### src/rtl/adxl362_spi_responder.sv
// ADXL362 register-interface emulator: SPI mode-0 slave oversampled in the
// clk108MHz domain, serving device ID, snapshot x/y/z samples, STATUS,
// FILTER_CTL and POWER_CTL, and reporting every write byte on a strobe port.
`timescale 1ns/1ps

module adxl362_spi_responder #(
  parameter int         SYNC_STAGES = 2,      // must be >= 2
  parameter logic [7:0] PARTID      = 8'hF2
) (
  input  logic       clk108MHz,
  input  logic       resetPressed,
  input  logic       ACL_SCLK,
  input  logic       ACL_CSN,
  input  logic       ACL_MOSI,
  output logic       ACL_MISO,
  input  logic [7:0] x_data,
  input  logic [7:0] y_data,
  input  logic [7:0] z_data,
  input  logic       data_ready,
  output logic [7:0] power_ctl,
  output logic       wr_strobe,
  output logic [7:0] wr_addr,
  output logic [7:0] wr_data,
  output logic       cmd_error
);

  localparam logic [2:0] IDLE   = 3'd0;
  localparam logic [2:0] CMD    = 3'd1;
  localparam logic [2:0] ADDR   = 3'd2;
  localparam logic [2:0] RDATA  = 3'd3;
  localparam logic [2:0] WDATA  = 3'd4;
  localparam logic [2:0] IGNORE = 3'd5;

  localparam logic [7:0] CMD_WRITE = 8'h0A;
  localparam logic [7:0] CMD_READ  = 8'h0B;

  localparam logic [7:0] ADDR_FILTER_CTL = 8'h2C;
  localparam logic [7:0] ADDR_POWER_CTL  = 8'h2D;

  logic [SYNC_STAGES-1:0] sclkSync, csnSync, mosiSync;
  logic                   sclkPrev, csnPrev;

  logic [2:0] state;
  logic [2:0] bitCnt;
  logic [7:0] shiftIn, shiftOut, addr;
  logic       isRead;
  logic [7:0] shadowX, shadowY, shadowZ;
  logic       shadowReady;
  logic [7:0] filterCtl;

  logic       sclkRise, sclkFall, csnRise, csnFall, mosiBit, lastBit;
  logic [7:0] shiftNext;

  // Synchronizer chains plus one edge-detect flop per SPI line.
  always_ff @(posedge clk108MHz) begin
    if (resetPressed) begin
      // NOTE: the CSN chain clears to 0 so that a reset taken while CSN is
      // held low shows no falling edge; the master's remaining clocks are then
      // ignored until it deselects and selects again.
      sclkSync <= '0;
      csnSync  <= '0;
      mosiSync <= '0;
      sclkPrev <= 1'b0;
      csnPrev  <= 1'b0;
    end else begin
      // NOTE: non-blocking assignments make every stage take the previous
      // stage's old value, which is what makes this a shift chain.
      sclkSync <= {sclkSync[SYNC_STAGES-2:0], ACL_SCLK};
      csnSync  <= {csnSync[SYNC_STAGES-2:0],  ACL_CSN};
      mosiSync <= {mosiSync[SYNC_STAGES-2:0], ACL_MOSI};
      sclkPrev <= sclkSync[SYNC_STAGES-1];
      csnPrev  <= csnSync[SYNC_STAGES-1];
    end
  end

  assign sclkRise  =  sclkSync[SYNC_STAGES-1] & ~sclkPrev;
  assign sclkFall  = ~sclkSync[SYNC_STAGES-1] &  sclkPrev;
  assign csnRise   =  csnSync[SYNC_STAGES-1]  & ~csnPrev;
  assign csnFall   = ~csnSync[SYNC_STAGES-1]  &  csnPrev;
  assign mosiBit   =  mosiSync[SYNC_STAGES-1];
  assign shiftNext = {shiftIn[6:0], mosiBit};
  assign lastBit   = (bitCnt == 3'd7);

  // Read side of the register map; shadow copies keep a burst coherent.
  function automatic logic [7:0] readReg(input logic [7:0] a);
    case (a)
      8'h00:           readReg = 8'hAD;
      8'h01:           readReg = 8'h1D;
      8'h02:           readReg = PARTID;
      8'h08:           readReg = shadowX;
      8'h09:           readReg = shadowY;
      8'h0A:           readReg = shadowZ;
      8'h0B:           readReg = {7'b0, shadowReady};
      ADDR_FILTER_CTL: readReg = filterCtl;
      ADDR_POWER_CTL:  readReg = power_ctl;
      default:         readReg = 8'h00;
    endcase
  endfunction

  // Transaction FSM: CSN edges take priority over any SCLK activity.
  always_ff @(posedge clk108MHz) begin
    if (resetPressed) begin
      state       <= IDLE;
      bitCnt      <= 3'd0;
      shiftIn     <= 8'h00;
      shiftOut    <= 8'h00;
      addr        <= 8'h00;
      isRead      <= 1'b0;
      shadowX     <= 8'h00;
      shadowY     <= 8'h00;
      shadowZ     <= 8'h00;
      shadowReady <= 1'b0;
      filterCtl   <= 8'h13;
      power_ctl   <= 8'h00;
      ACL_MISO    <= 1'b0;
      wr_strobe   <= 1'b0;
      wr_addr     <= 8'h00;
      wr_data     <= 8'h00;
      cmd_error   <= 1'b0;
    end else begin
      wr_strobe <= 1'b0;
      cmd_error <= 1'b0;
      if (csnRise) begin
        state    <= IDLE;
        bitCnt   <= 3'd0;
        ACL_MISO <= 1'b0;
      end else if (csnFall) begin
        shadowX     <= x_data;
        shadowY     <= y_data;
        shadowZ     <= z_data;
        shadowReady <= data_ready;
        bitCnt      <= 3'd0;
        shiftIn     <= 8'h00;
        ACL_MISO    <= 1'b0;
        state       <= CMD;
      end else begin
        case (state)
          CMD: if (sclkRise) begin
            shiftIn <= shiftNext;
            bitCnt  <= bitCnt + 3'd1;
            if (lastBit) begin
              if (shiftNext == CMD_READ) begin
                isRead <= 1'b1;
                state  <= ADDR;
              end else if (shiftNext == CMD_WRITE) begin
                isRead <= 1'b0;
                state  <= ADDR;
              end else begin
                cmd_error <= 1'b1;
                state     <= IGNORE;
              end
            end
          end
          ADDR: if (sclkRise) begin
            shiftIn <= shiftNext;
            bitCnt  <= bitCnt + 3'd1;
            if (lastBit) begin
              if (isRead) begin
                shiftOut <= readReg(shiftNext);
                addr     <= shiftNext + 8'd1;
                state    <= RDATA;
              end else begin
                addr  <= shiftNext;
                state <= WDATA;
              end
            end
          end
          RDATA: begin
            if (sclkFall) begin
              ACL_MISO <= shiftOut[7];
              shiftOut <= {shiftOut[6:0], 1'b0};
            end else if (sclkRise) begin
              bitCnt <= bitCnt + 3'd1;
              if (lastBit) begin
                shiftOut <= readReg(addr);
                addr     <= addr + 8'd1;
              end
            end
          end
          WDATA: if (sclkRise) begin
            shiftIn <= shiftNext;
            bitCnt  <= bitCnt + 3'd1;
            if (lastBit) begin
              if (addr == ADDR_FILTER_CTL) filterCtl <= shiftNext;
              if (addr == ADDR_POWER_CTL)  power_ctl <= shiftNext;
              wr_strobe <= 1'b1;
              wr_addr   <= addr;
              wr_data   <= shiftNext;
              addr      <= addr + 8'd1;
            end
          end
          IGNORE:  ACL_MISO <= 1'b0;
          IDLE:    ACL_MISO <= 1'b0;
          default: begin
            state    <= IDLE;
            ACL_MISO <= 1'b0;
          end
        endcase
      end
    end
  end

endmodule

### config.mk
export PLATFORM = ihp-sg13g2
export DESIGN_NAME = adxl362_spi_responder
export DESIGN_NICKNAME = d
export VERILOG_FILES = /design/src/rtl/adxl362_spi_responder.sv
export SDC_FILE = /design/constraint.sdc
export NUM_CORES = 1
export LEC_CHECK = 0
export ABC_AREA = 1
export ABC_CLOCK_PERIOD_IN_PS = 1200
export BUFFER_PORTS_ARGS = -buffer_cell sg13g2_buf_1
export CAP_MARGIN = 0
export CORE_MARGIN = 20
export CORE_UTILIZATION = 55
export DETAILED_ROUTE_END_ITERATION = 12
export GPL_ROUTABILITY_DRIVEN = 0
export GPL_TIMING_DRIVEN = 0
export PLACE_DENSITY_LB_ADDON = 0.1
export SLEW_MARGIN = 20
export SYNTH_ARGS = -nofsm -noshare
export SYNTH_HDL_FRONTEND = slang
export SYNTH_SLANG_ARGS = --single-unit
export TNS_END_PERCENT = 50
### constraint.sdc
create_clock -name clk108MHz -period 1.2 [get_ports clk108MHz]
set_input_delay 0.12 -clock clk108MHz [delete_from_list [all_inputs] [get_ports clk108MHz]]
set_output_delay 0.12 -clock clk108MHz [all_outputs]
set_load 0.005 [all_outputs]
==> summary.md, run 1 <==
| Metric | Value |
|---|---|
| CP Data Arrival Time | `1560 ps` |
| Die Width | `177 um` |
| Startpoint of the lowest-slack register-to-register path | `state[1]` |
| Detailed-route wire length | `28000 um` |
| Setup CP Type | `flip-flop to flip-flop` |
| Clock latency at the later pin of the worst-skew pair | `350 ps` |
| Run status | `finished with violations` |
| Floorplan row count | `35` |
| Transition at the pin with the smallest max-transition slack | `295 ps` |
| Final worst-path setup slack | `-138 ps` |
| Final standard cell utilization of the core | `80.0%` |
| Antenna cell count | `0` |
| Beginning of the critical path | `state[1]` |
| Number of cells traversed by the worst hold path | `3` |
| Storage cell area | `4830 um^2` |
| Gate power share | `4.5%` |
| DRC violations left | `0` |
| Worst Path Required | `1420 ps` |
| Post-synthesis average cell area | `13.7 um^2` |
| Final net count | `1121` |
| Number of levels the H-tree was split into | `4` |
| Starting Density | `57.2%` |
| Type of destination of the critical path | `flip-flop` |
| Pins over their fanout limit | `1` |
| Design internal power | `5.61 mW` |
| Maximum number of pins on one net before global-route repair | `17` |
| Clock root buffer | `buf_4` |
| Cells along the critical path | `inv_4 -> nor2_2 -> nand2_2 -> buf_16 -> a21oi_2 -> buf_2 -> buf_8 -> nor2_2 -> nor2_2 -> nand2_2 -> nor2b_2 -> xnor2_1 -> nor2_1` |
| Number of cells after detailed placement | `937` |
| Via count | `6533` |
| Hold endpoint | `shiftOut[0]` |
| Global-route total usage across every layer | `11.1%` |
| Routed wire length on Metal4 | `3390 um` |
| Metal3 wire len | `11100 um` |
| Max Slew Vio Count | `0` |
| Final worst-path cycle share | `111%` |
| CTS tree | `done` |
| Max-capacitance violation count | `0` |
| Floorplan die area | `31300 um^2` |
| Largest delay share family, worst path | `simple AND/OR/NAND/NOR gates` |
| Uppermost metal layer occupied by signal nets | `Metal5` |
| Cell types occupying the most area after synthesis | `dfrbpq_1 47%, o21ai_1 8.0%, nor2_1 7.3%` |
| Class of the most critical hold timing path | `input pin to flip-flop` |
| Average routed wire per standard cell | `25.4 um` |
| Clock network fraction of design power | `28.9%` |
| Cell seen most often among critical-path stages | `nor2_2` |
| Detail Placement HPWL | `19100 um` |
| Clk_skew | `14.7 ps` |
| Portion of synthesized cell area occupied by the leading cell type | `46.6%` |
| Combined area of the multi-input logic cells | `4930 um^2` |
| Maximum achievable frequency | `748 MHz` |
| Sequential cell area fraction in the yosys report | `46.6%` |
| Port Buffers | `55` |
| Via density per instance | `5.92` |
| Leak pwr | `332 nW` |
| Count of endpoints failing setup in the final report | `54` |
| Fraction of power spent switching nets | `16.3%` |
| Finished Layout Cells | `1103` |
| Antenna Nets Post-Route | `0` |
| Height of the die | `177 um` |
| Reg2reg path depth | `13` |
| Sequential share of power | `66.6%` |
| Number of well-tap cells placed | `0` |
| Critical-path top delay cell | `dfrbpq_2` |
| Layout Area Growth over Synthesis | `40.0%` |
| Inserted Clock Buffers | `17` |
| Std-Cell Core Area | `18000 um^2` |
| Share of layout cells above drive strength 1 | `24.3%` |
| Post-layout minimum cycle time | `1340 ps` |
| Endpoint of the worst register-to-register path | `bitCnt[2]` |
| Number of instances in the synthesized netlist | `754` |
| Slew headroom | `88.2%` |
| Max Fanout on Critical Path | `3` |
| Flop-to-flop setup slack | `-140 ps` |
| Net Switching | `1.09 mW` |
| Reg clk slew, reported paths | `40 ps` |
| Maximum buffer depth of the clock tree | `2` |
| Startpoint type of the worst setup path | `flip-flop` |
| DRC marker count from the first detailed-route iteration | `610` |
| Wire length the detailed router placed on Metal2 | `13500 um` |
| Total power per unit cell area | `464 nW/um^2` |
| Overall overflow remaining after global route | `0` |
| Number of primary I/O pins | `57` |
| Unrepaired setup endpoints after global routing | `yes` |
| Highest cell delay on the worst timing path | `200 ps` |
| Largest voltage drop on the vdd net | `0.00582 V` |
| Worst Min Path Start | `resetPressed` |
| Yosys top cell by area | `dfrbpq_1` |
| Number of stages on the worst setup path | `13` |
| Violations in the final reports | `max-fanout violations, negative setup slack` |
| Count of unique library cells instantiated by Yosys | `30` |
| Buffer and inverter count on the worst path | `4` |
| Syn. warnings | `1` |
| Wire length of the first global-routing pass | `39600 um` |
| Number of register bits inferred by synthesis | `98` |
| Synthesized cell area | `10300 um^2` |
| Initial antenna violation count | `0` |
| Pre-antenna DRT Iters | `5` |
| Via count of the first global-routing pass | `6065` |
| Filler Cells Inserted | `734` |
| # clock sinks | `98` |
| Number of hold violations in the final report | `0` |
==> registers in the layout, indices dropped and copies added (netlist names), 7 cells and up <==
register   count
shiftOut       8
shiftIn        7
power_ctl      8
addr           8
wr_addr        8
wr_data        8
shadowY        8
filterCtl      8
shadowZ        8
shadowX        8
==> worst min-delay path, cell delays in order <==
cell and delay (ps):
buf_1 110, a21oi_1 50, nor2b_2 80
==> power groups by stage <==
stage	registers [mW]	clock network, mW	logic [mW]
detailed placement	4.51	0	0.200
floorplan	4.50	0	0.123
global placement	4.51	0	0.182
finish	4.46	1.94	0.298
CTS	4.46	1.96	0.269
global route	4.46	2.08	0.327
==> worst max path at each step <==
stage / end / slack, ps
2_1_floorplan: shiftOut[2] / 70
3_3_place_gp: addr[2] / -150
3_5_place_dp: addr[2] / -520
4_1_cts: shiftOut[7] / -110
5_1_grt: bitCnt[2] / -210
6_report: bitCnt[2] / -140
==> metal layers <==
metal,GRT usage (%),up-vias
Metal1,-,3115
Metal3,16.4,478
Metal5,0,-
Metal2,27.9,2928
Metal4,1.77,12
==> Yosys cell counts <==
cell,n
xnor2_1,3
nand3_1,60
nand2_1,87
nor3_1,9
o21ai_1,91
inv_4,2
buf_1,20
nor2_2,18
nand2b_1,1
nand2_2,16
mux2_1,1
inv_1,89
a221oi_1,4
dfrbpq_1,98
buf_8,4
buf_2,7
a21oi_1,82
buf_4,7
nor2_1,104
a22oi_1,3
nand4_1,2
tiehi,1
nor2b_2,5
a21oi_2,2
nor4_1,3
a21o_1,1
nand2b_2,1
inv_2,9
nor3_2,3
nor2b_1,21
==> area by class of cell <==
class / count / area share (%)
Sequential cell: 98 / 33.5
Tie cell: 98 / 4.93
Inverter: 100 / 4.55
Clock inverter: 14 / 0.528
Multi-Input combinational cell: 517 / 34.1
Timing Repair Buffer: 226 / 16.8
Buffer: 33 / 2.87
Clock buffer: 17 / 2.72
==> cells by family (layout without fill, tap and decap cells) <==
logic type	after synthesis	in the layout	share of synthesized area [%]
mux	1	1	0.176
xor+xnor	3	3	0.422
other cells	1	98	0.0704
simple gates	330	330	26.8
buf+inv	138	390	9.47
flops	98	98	46.6
compound gates	183	183	16.5
==> placed cells by master (no fill, tap or decap), types with 5 or more instances in the layout <==
master and instances:
a21oi_1 66, nor3_2 6, dfrbpq_2 18, nor2_1 67, nand2_1 55, nor2_2 55
nand3_1 60, inv_4 7, a21oi_2 18, tiehi 98, buf_8 41, nor2b_2 10
buf_2 25, nand2_2 48, buf_16 5, inv_1 84, dlygate4sd3_1 28, nor2b_1 16
buf_4 9, nor3_1 6, inv_2 20, o21ai_1 91, dfrbpq_1 80, buf_1 168
==> what timing repair did <==
action                     4_1_cts  5_1_grt
setup buffers                   46       67
hold buffers                    28        0
setup endpoints to repair       78       74
hold endpoints to repair        28        0
resized for setup              117      120
pin swaps                       38       57
==> through the flow <==
stage               power [mW]  hold slack [ps]  area (um^2)  setup slack, ps  TNS (ps)
global placement          4.69              248        11400             -145     -2880
finish                    6.70             61.8        14400             -138     -3050
global route              6.87             65.9        14400             -207     -7540
CTS                       6.69             38.9        13400             -109      -898
detailed placement        4.71              248        11600             -522    -17410
floorplan                 4.63              210        11000             69.8         0
Note: power is estimated with default switching activity, not from simulation.
==> run 2: changes to the inputs <==
--- a/config.mk
+++ b/config.mk
@@ -9,11 +9,12 @@
 export ABC_CLOCK_PERIOD_IN_PS = 1200
 export BUFFER_PORTS_ARGS = -buffer_cell sg13g2_buf_1
 export CAP_MARGIN = 0
-export CORE_MARGIN = 20
+export CORE_MARGIN = 35
 export CORE_UTILIZATION = 55
 export DETAILED_ROUTE_END_ITERATION = 12
 export GPL_ROUTABILITY_DRIVEN = 0
 export GPL_TIMING_DRIVEN = 0
+export MAX_ROUTING_LAYER = Metal4
 export PLACE_DENSITY_LB_ADDON = 0.1
 export SLEW_MARGIN = 20
 export SYNTH_ARGS = -nofsm -noshare
==> run 2 against run 1 <==
- the run still ends with max-fanout violations, negative setup slack unresolved
- hold slack better by 11 ps
- critical path depth increased by 1
- core utilization fell by 0.75 points
- clock skew decreased by 8.8 ps
- wire length is 7.9% higher
- flip-flop and latch count did not move
- combinational power fell by 1%
- cell count increased by 0.27%
- sequential power barely moved
- global-route usage is 0.62 points higher
- register-to-register slack worse by 20 ps
==> summary.md, run 2 (synthesized netlist as in run 1, its figures left out) <==
| Metric | Value |
|---|---|
| Die Width | `207 um` |
| Share of layout cells above drive strength 1 | `24.4%` |
| Startpoint type of the worst setup path | `flip-flop` |
| Commonest non-fill, non-tap cell in the layout | `buf_1` |
| Via density per instance | `6.11` |
| DRC marker count from the first detailed-route iteration | `581` |
| DRC violations left | `0` |
| # clock sinks | `98` |
| Violations in the final reports | `max-fanout violations, negative setup slack` |
| Global-route total usage across every layer | `11.7%` |
| Clock root buffer | `buf_4` |
| Max Slew Vio Count | `0` |
| Max Fanout on Critical Path | `8` |
| Initial antenna violation count | `0` |
| Type of destination of the critical path | `flip-flop` |
| Reg clk slew, reported paths | `40 ps` |
| Class of the most critical hold timing path | `input pin to flip-flop` |
| Setup CP Type | `flip-flop to flip-flop` |
| Total power per unit cell area | `469 nW/um^2` |
| Largest voltage drop on the vdd net | `0.0120 V` |
| Accumulated negative setup slack | `-2830 ps` |
| Number of hold violations in the final report | `0` |
| Inserted Clock Buffers | `17` |
| Starting Density | `57.0%` |
| Leak pwr | `348 nW` |
| Number of levels the H-tree was split into | `4` |
| Maximum number of pins on one net before global-route repair | `17` |
| Finished Layout Cells | `1106` |
| Via count | `6757` |
| Max-capacitance violation count | `0` |
| Port Buffers | `55` |
| Final instance area | `14300 um^2` |
| Number of primary I/O pins | `57` |
| Detailed-route wire length | `30200 um` |
| Clock latency at the later pin of the worst-skew pair | `350 ps` |
| Post-layout minimum cycle time | `1350 ps` |
| Overall overflow remaining after global route | `0` |
| Number of cells after detailed placement | `937` |
| Height of the die | `207 um` |
| Final worst-path cycle share | `113%` |
| CP Data Arrival Time | `1580 ps` |
| Final worst-path setup slack | `-153 ps` |
| Floorplan row count | `35` |
| Detail Placement HPWL | `20200 um` |
| CTS tree | `done` |
| Number of well-tap cells placed | `0` |
| Antenna Nets Post-Route | `0` |
| Pre-antenna DRT Iters | `5` |
| Antenna cell count | `0` |
| Layout Area Growth over Synthesis | `39.1%` |
| Pins over their fanout limit | `1` |
| Count of endpoints failing setup in the final report | `46` |
| Final net count | `1124` |
| Clk_skew | `5.92 ps` |
| Maximum buffer depth of the clock tree | `2` |
| Unrepaired setup endpoints after global routing | `yes` |
| Std-Cell Core Area | `18100 um^2` |
| Average routed wire per standard cell | `27.3 um` |
| Slew headroom | `88.7%` |
| Via count of the first global-routing pass | `6105` |
| Floorplan die area | `42800 um^2` |
| Run status | `finished with violations` |
| Post-DP Area | `11600 um^2` |
| Worst Path Required | `1430 ps` |
| Top library cells by usage in the layout, fill and taps aside | `166 x buf_1, 98 x tiehi, 91 x o21ai_1, 84 x inv_1, 80 x dfrbpq_1` |
| Transition at the pin with the smallest max-transition slack | `283 ps` |
| Post-layout total power | `6.73 mW` |
| Maximum achievable frequency | `739 MHz` |
| Wire length of the first global-routing pass | `41700 um` |
-- run 2: worst paths after layout --
check | start | to | depth (start not counted) | slack (ps)
worst min register to register | sclkSync[0] | sclkSync[1] | 1 | 260
worst max-delay path | shiftIn[1] | shiftOut[1] | 14 | -150
worst max register to register | shiftIn[1] | shiftOut[1] | 14 | -150
worst min-delay path | resetPressed | shiftOut[0] | 3 | 70
-- run 2: per-stage QoR --
stage / utilization [%] / hold slack, ps / worst slack (ps)
2_1_floorplan: - / 210 / 69.8
3_3_place_gp: 63.1 / 248 / -144
3_5_place_dp: 64.3 / 249 / -539
4_1_cts: 74.3 / 43.6 / -134
5_1_grt: 79.3 / 59.5 / -224
6_report: 79.3 / 72.9 / -153
-- run 2: report_power, final --
part	switching [mW]	internal (mW)
logic	0.178	0.116
registers	0.0184	4.45
clock network	0.930	1.04
total	1.13	5.60
-- run 2: final cells by class --
type / count / area (um^2)
Timing Repair Buffer: 229 / 2370
Tie cell: 98 / 711
Clock buffer: 17 / 392
Sequential cell: 98 / 4830
Buffer: 33 / 397
Multi-Input combinational cell: 517 / 4900
Clock inverter: 14 / 76.2
Inverter: 100 / 660
Fill cell: 713 / 3750
-- run 2: repair_timing --
| action | 4_1_cts | 5_1_grt |
|---|---|---|
| pin swaps | 28 | 65 |
| hold buffers | 28 | 0 |
| setup buffers | 59 | 62 |
| endpoints found under the hold margin | 28 | 0 |
| endpoints found under the setup margin | 79 | 80 |
| resized for setup | 110 | 128 |
-- run 2: routing by layer --
layer / vias to the layer above / global-route usage [%] / wire length, um
Metal1: 3117 / - / -
Metal2: 3085 / 21.5 / 14600
Metal3: 555 / 12.7 / 12000
Metal4: 0 / 0.667 / 3640
Metal5: - / - / 0
-- run 2: critical path: stages (launching register included) --
cell	delay (ps)
dfrbpq_1	180
buf_4	110
inv_1	70
nand2_1	80
nor2_2	140
buf_8	110
buf_16	70
nand2_2	70
buf_2	100
nor2_2	60
nor2_2	40
nand2_2	40
nand2_2	40
nor2b_2	90
nor2b_2	40
==> run 3: changes to the inputs <==
--- a/config.mk
+++ b/config.mk
@@ -15,7 +15,7 @@
 export GPL_ROUTABILITY_DRIVEN = 0
 export GPL_TIMING_DRIVEN = 0
 export MAX_ROUTING_LAYER = Metal4
-export PLACE_DENSITY_LB_ADDON = 0.1
+export PLACE_DENSITY = 0.86
 export SLEW_MARGIN = 20
 export SYNTH_ARGS = -nofsm -noshare
 export SYNTH_HDL_FRONTEND = slang
==> run 3 against run 2 <==
- the flow still finishes with violations (max-fanout violations, negative setup slack)
- hold slack got worse by 49 ps
- critical path depth down 1
- die area did not move
- power shrank 0.35%
- highest routed layer unchanged
==> summary.md, run 3 (synthesized netlist as in run 1, its figures left out) <==
| Metric | Value |
|---|---|
| Run status | `finished with violations` |
| Violations in the final reports | `max-fanout violations, negative setup slack` |
| Floorplan row count | `35` |
| Number of primary I/O pins | `57` |
| Wire length of the first global-routing pass | `39700 um` |
| CP Data Arrival Time | `1660 ps` |
| Final net count | `1103` |
| Layout Area Growth over Synthesis | `36.7%` |
| Via density per instance | `6.08` |
| Number of cells after detailed placement | `937` |
| Maximum number of pins on one net before global-route repair | `17` |
| Share of layout cells above drive strength 1 | `22.3%` |
| Cells along the critical path | `inv_2 -> nor2_1 -> buf_2 -> buf_8 -> nand2_2 -> buf_1 -> nor2_1 -> nor2_1 -> nand2_1 -> nand2_1 -> nand2_2 -> nor2b_2 -> nor2b_2` |
| Slew headroom | `87.5%` |
| Hold endpoint | `shadowZ[3]` |
| Startpoint type of the worst setup path | `flip-flop` |
| Count of endpoints failing setup in the final report | `40` |
| Worst Min Path Start | `z_data[3]` |
| Clock network fraction of design power | `29.0%` |
| Largest delay share family, worst path | `simple AND/OR/NAND/NOR gates` |
| Maximum achievable frequency | `701 MHz` |
| DRC marker count from the first detailed-route iteration | `566` |
| Net Switching | `1.10 mW` |
| Commonest non-fill, non-tap cell in the layout | `buf_1` |
| Transition at the pin with the smallest max-transition slack | `315 ps` |
| Pre-antenna DRT Iters | `4` |
| Average routed wire per standard cell | `27.3 um` |
| Die Width | `207 um` |
| Pins over their fanout limit | `1` |
| Flop-to-flop setup slack | `-230 ps` |
| Clk_skew | `7.29 ps` |
| Number of hold violations in the final report | `0` |
| Number of cells traversed by the worst hold path | `3` |
| Global-route total usage across every layer | `11.2%` |
| CTS tree | `done` |
| Type of destination of the critical path | `flip-flop` |
| Max Slew Vio Count | `0` |
| Largest voltage drop on the vdd net | `0.0166 V` |
| Finished Layout Cells | `1085` |
| Clock latency at the later pin of the worst-skew pair | `350 ps` |
| Post-DP Area | `11600 um^2` |
| Floorplan die area | `42800 um^2` |
| Startpoint of the lowest-slack register-to-register path | `addr[0]` |
| Leak pwr | `365 nW` |
| # clock sinks | `98` |
| Class of the most critical hold timing path | `input pin to flip-flop` |
| Overall overflow remaining after global route | `0` |
| Final worst-path cycle share | `119%` |
| Antenna Nets Post-Route | `0` |
| Reg clk slew, reported paths | `40 ps` |
| Fraction of power spent switching nets | `16.4%` |
| Detailed-route wire length | `29600 um` |
| Reg2reg path depth | `13` |
| Inserted Clock Buffers | `17` |
| Sequential share of power | `66.5%` |
| Detail Placement HPWL | `19000 um` |
| Clock root buffer | `buf_4` |
| Starting Density | `57.0%` |
| Port Buffers | `55` |
| Antenna cell count | `0` |
| Design internal power | `5.61 mW` |
| Via count | `6594` |
| Highest cell delay on the worst timing path | `230 ps` |
| Height of the die | `207 um` |
| Top library cells by usage in the layout, fill and taps aside | `154 x buf_1, 98 x tiehi, 91 x o21ai_1, 85 x inv_1, 83 x dfrbpq_1` |
| Buffer and inverter count on the worst path | `4` |
| Critical-path top delay cell | `dfrbpq_2` |
| Max-capacitance violation count | `0` |
| Gate power share | `4.5%` |
| Cell seen most often among critical-path stages | `nor2_1` |
| Final instance area | `14100 um^2` |
| Total power per unit cell area | `476 nW/um^2` |
| Worst Path Required | `1430 ps` |
| Max Fanout on Critical Path | `8` |
| Post-layout minimum cycle time | `1430 ps` |
| Number of well-tap cells placed | `0` |
| DRC violations left | `0` |
| Via count of the first global-routing pass | `5847` |
| Final worst-path setup slack | `-227 ps` |
| Number of levels the H-tree was split into | `4` |
| Final standard cell utilization of the core | `77.9%` |
| Accumulated negative setup slack | `-3020 ps` |
| Post-layout total power | `6.71 mW` |
| Unrepaired setup endpoints after global routing | `yes` |
| Maximum buffer depth of the clock tree | `2` |
| Endpoint of the worst register-to-register path | `shiftOut[1]` |
| Std-Cell Core Area | `18100 um^2` |
| Setup CP Type | `flip-flop to flip-flop` |
| Initial antenna violation count | `0` |
-- run 3: cell types whose count changed in the layout (fill, tap and decap cells not counted), sizes merged --
cell / previous run / this run
dlygate4sd3: 28 / 27
buf: 251 / 231
-- run 3: worst max-delay path by stage --
stage / depth (start not counted) / startpoint / end
6_report: 13 / addr[0] / shiftOut[1]
5_1_grt: 12 / state[1] / bitCnt[2]
4_1_cts: 13 / shiftIn[5] / shiftOut[5]
3_5_place_dp: 10 / state[2] / addr[4]
3_3_place_gp: 8 / state[2] / addr[2]
2_1_floorplan: 13 / state[1] / shiftOut[2]
-- run 3: final cells by class --
type                            instances  area, um^2
Buffer                                 32         388
Clock buffer                           17         392
Clock inverter                         14        76.2
Fill cell                             718        4000
Inverter                              100         648
Multi-Input combinational cell        517        4850
Sequential cell                        98        4830
Tie cell                               98         711
Timing Repair Buffer                  209        2200
-- run 3: layer usage --
layer | wire length [um] | share of wire [%] | GRT usage [%] | vias to the layer above
Metal5 | 0 | 0 | - | -
Metal2 | 14100 | 47 | 20.3 | 2984
Metal3 | 11800 | 40 | 12.2 | 533
Metal1 | - | - | - | 3077
Metal4 | 3720 | 13 | 0.862 | 0
-- run 3: repair_timing --
action,CTS,global route
resized for setup,117,89
endpoints found under the setup margin,79,75
pin swaps,32,67
hold buffers,26,1
setup buffers,40,60
endpoints found under the hold margin,26,1
-- run 3: worst min-delay path, delay by kind of cell --
family | cells | cell delay, ps
buf+inv | 1 | 50
compound gates | 2 | 160
-- run 3: power groups by stage --
stage	combinational [mW]	sequential, mW	clock, mW
CTS	0.262	4.46	1.94
floorplan	0.123	4.50	0
global route	0.328	4.46	2.08
global placement	0.181	4.51	0
detailed placement	0.198	4.51	0
finish	0.300	4.46	1.95
-- run 3: stage by stage --
step                      hold slack [ps]  setup WS (ps)
after floorplan                       210           69.8
after global placement                248           -146
after detailed placement              252           -490
after CTS                            5.01          -96.9
after global routing                 5.84           -278
final                                24.3           -227
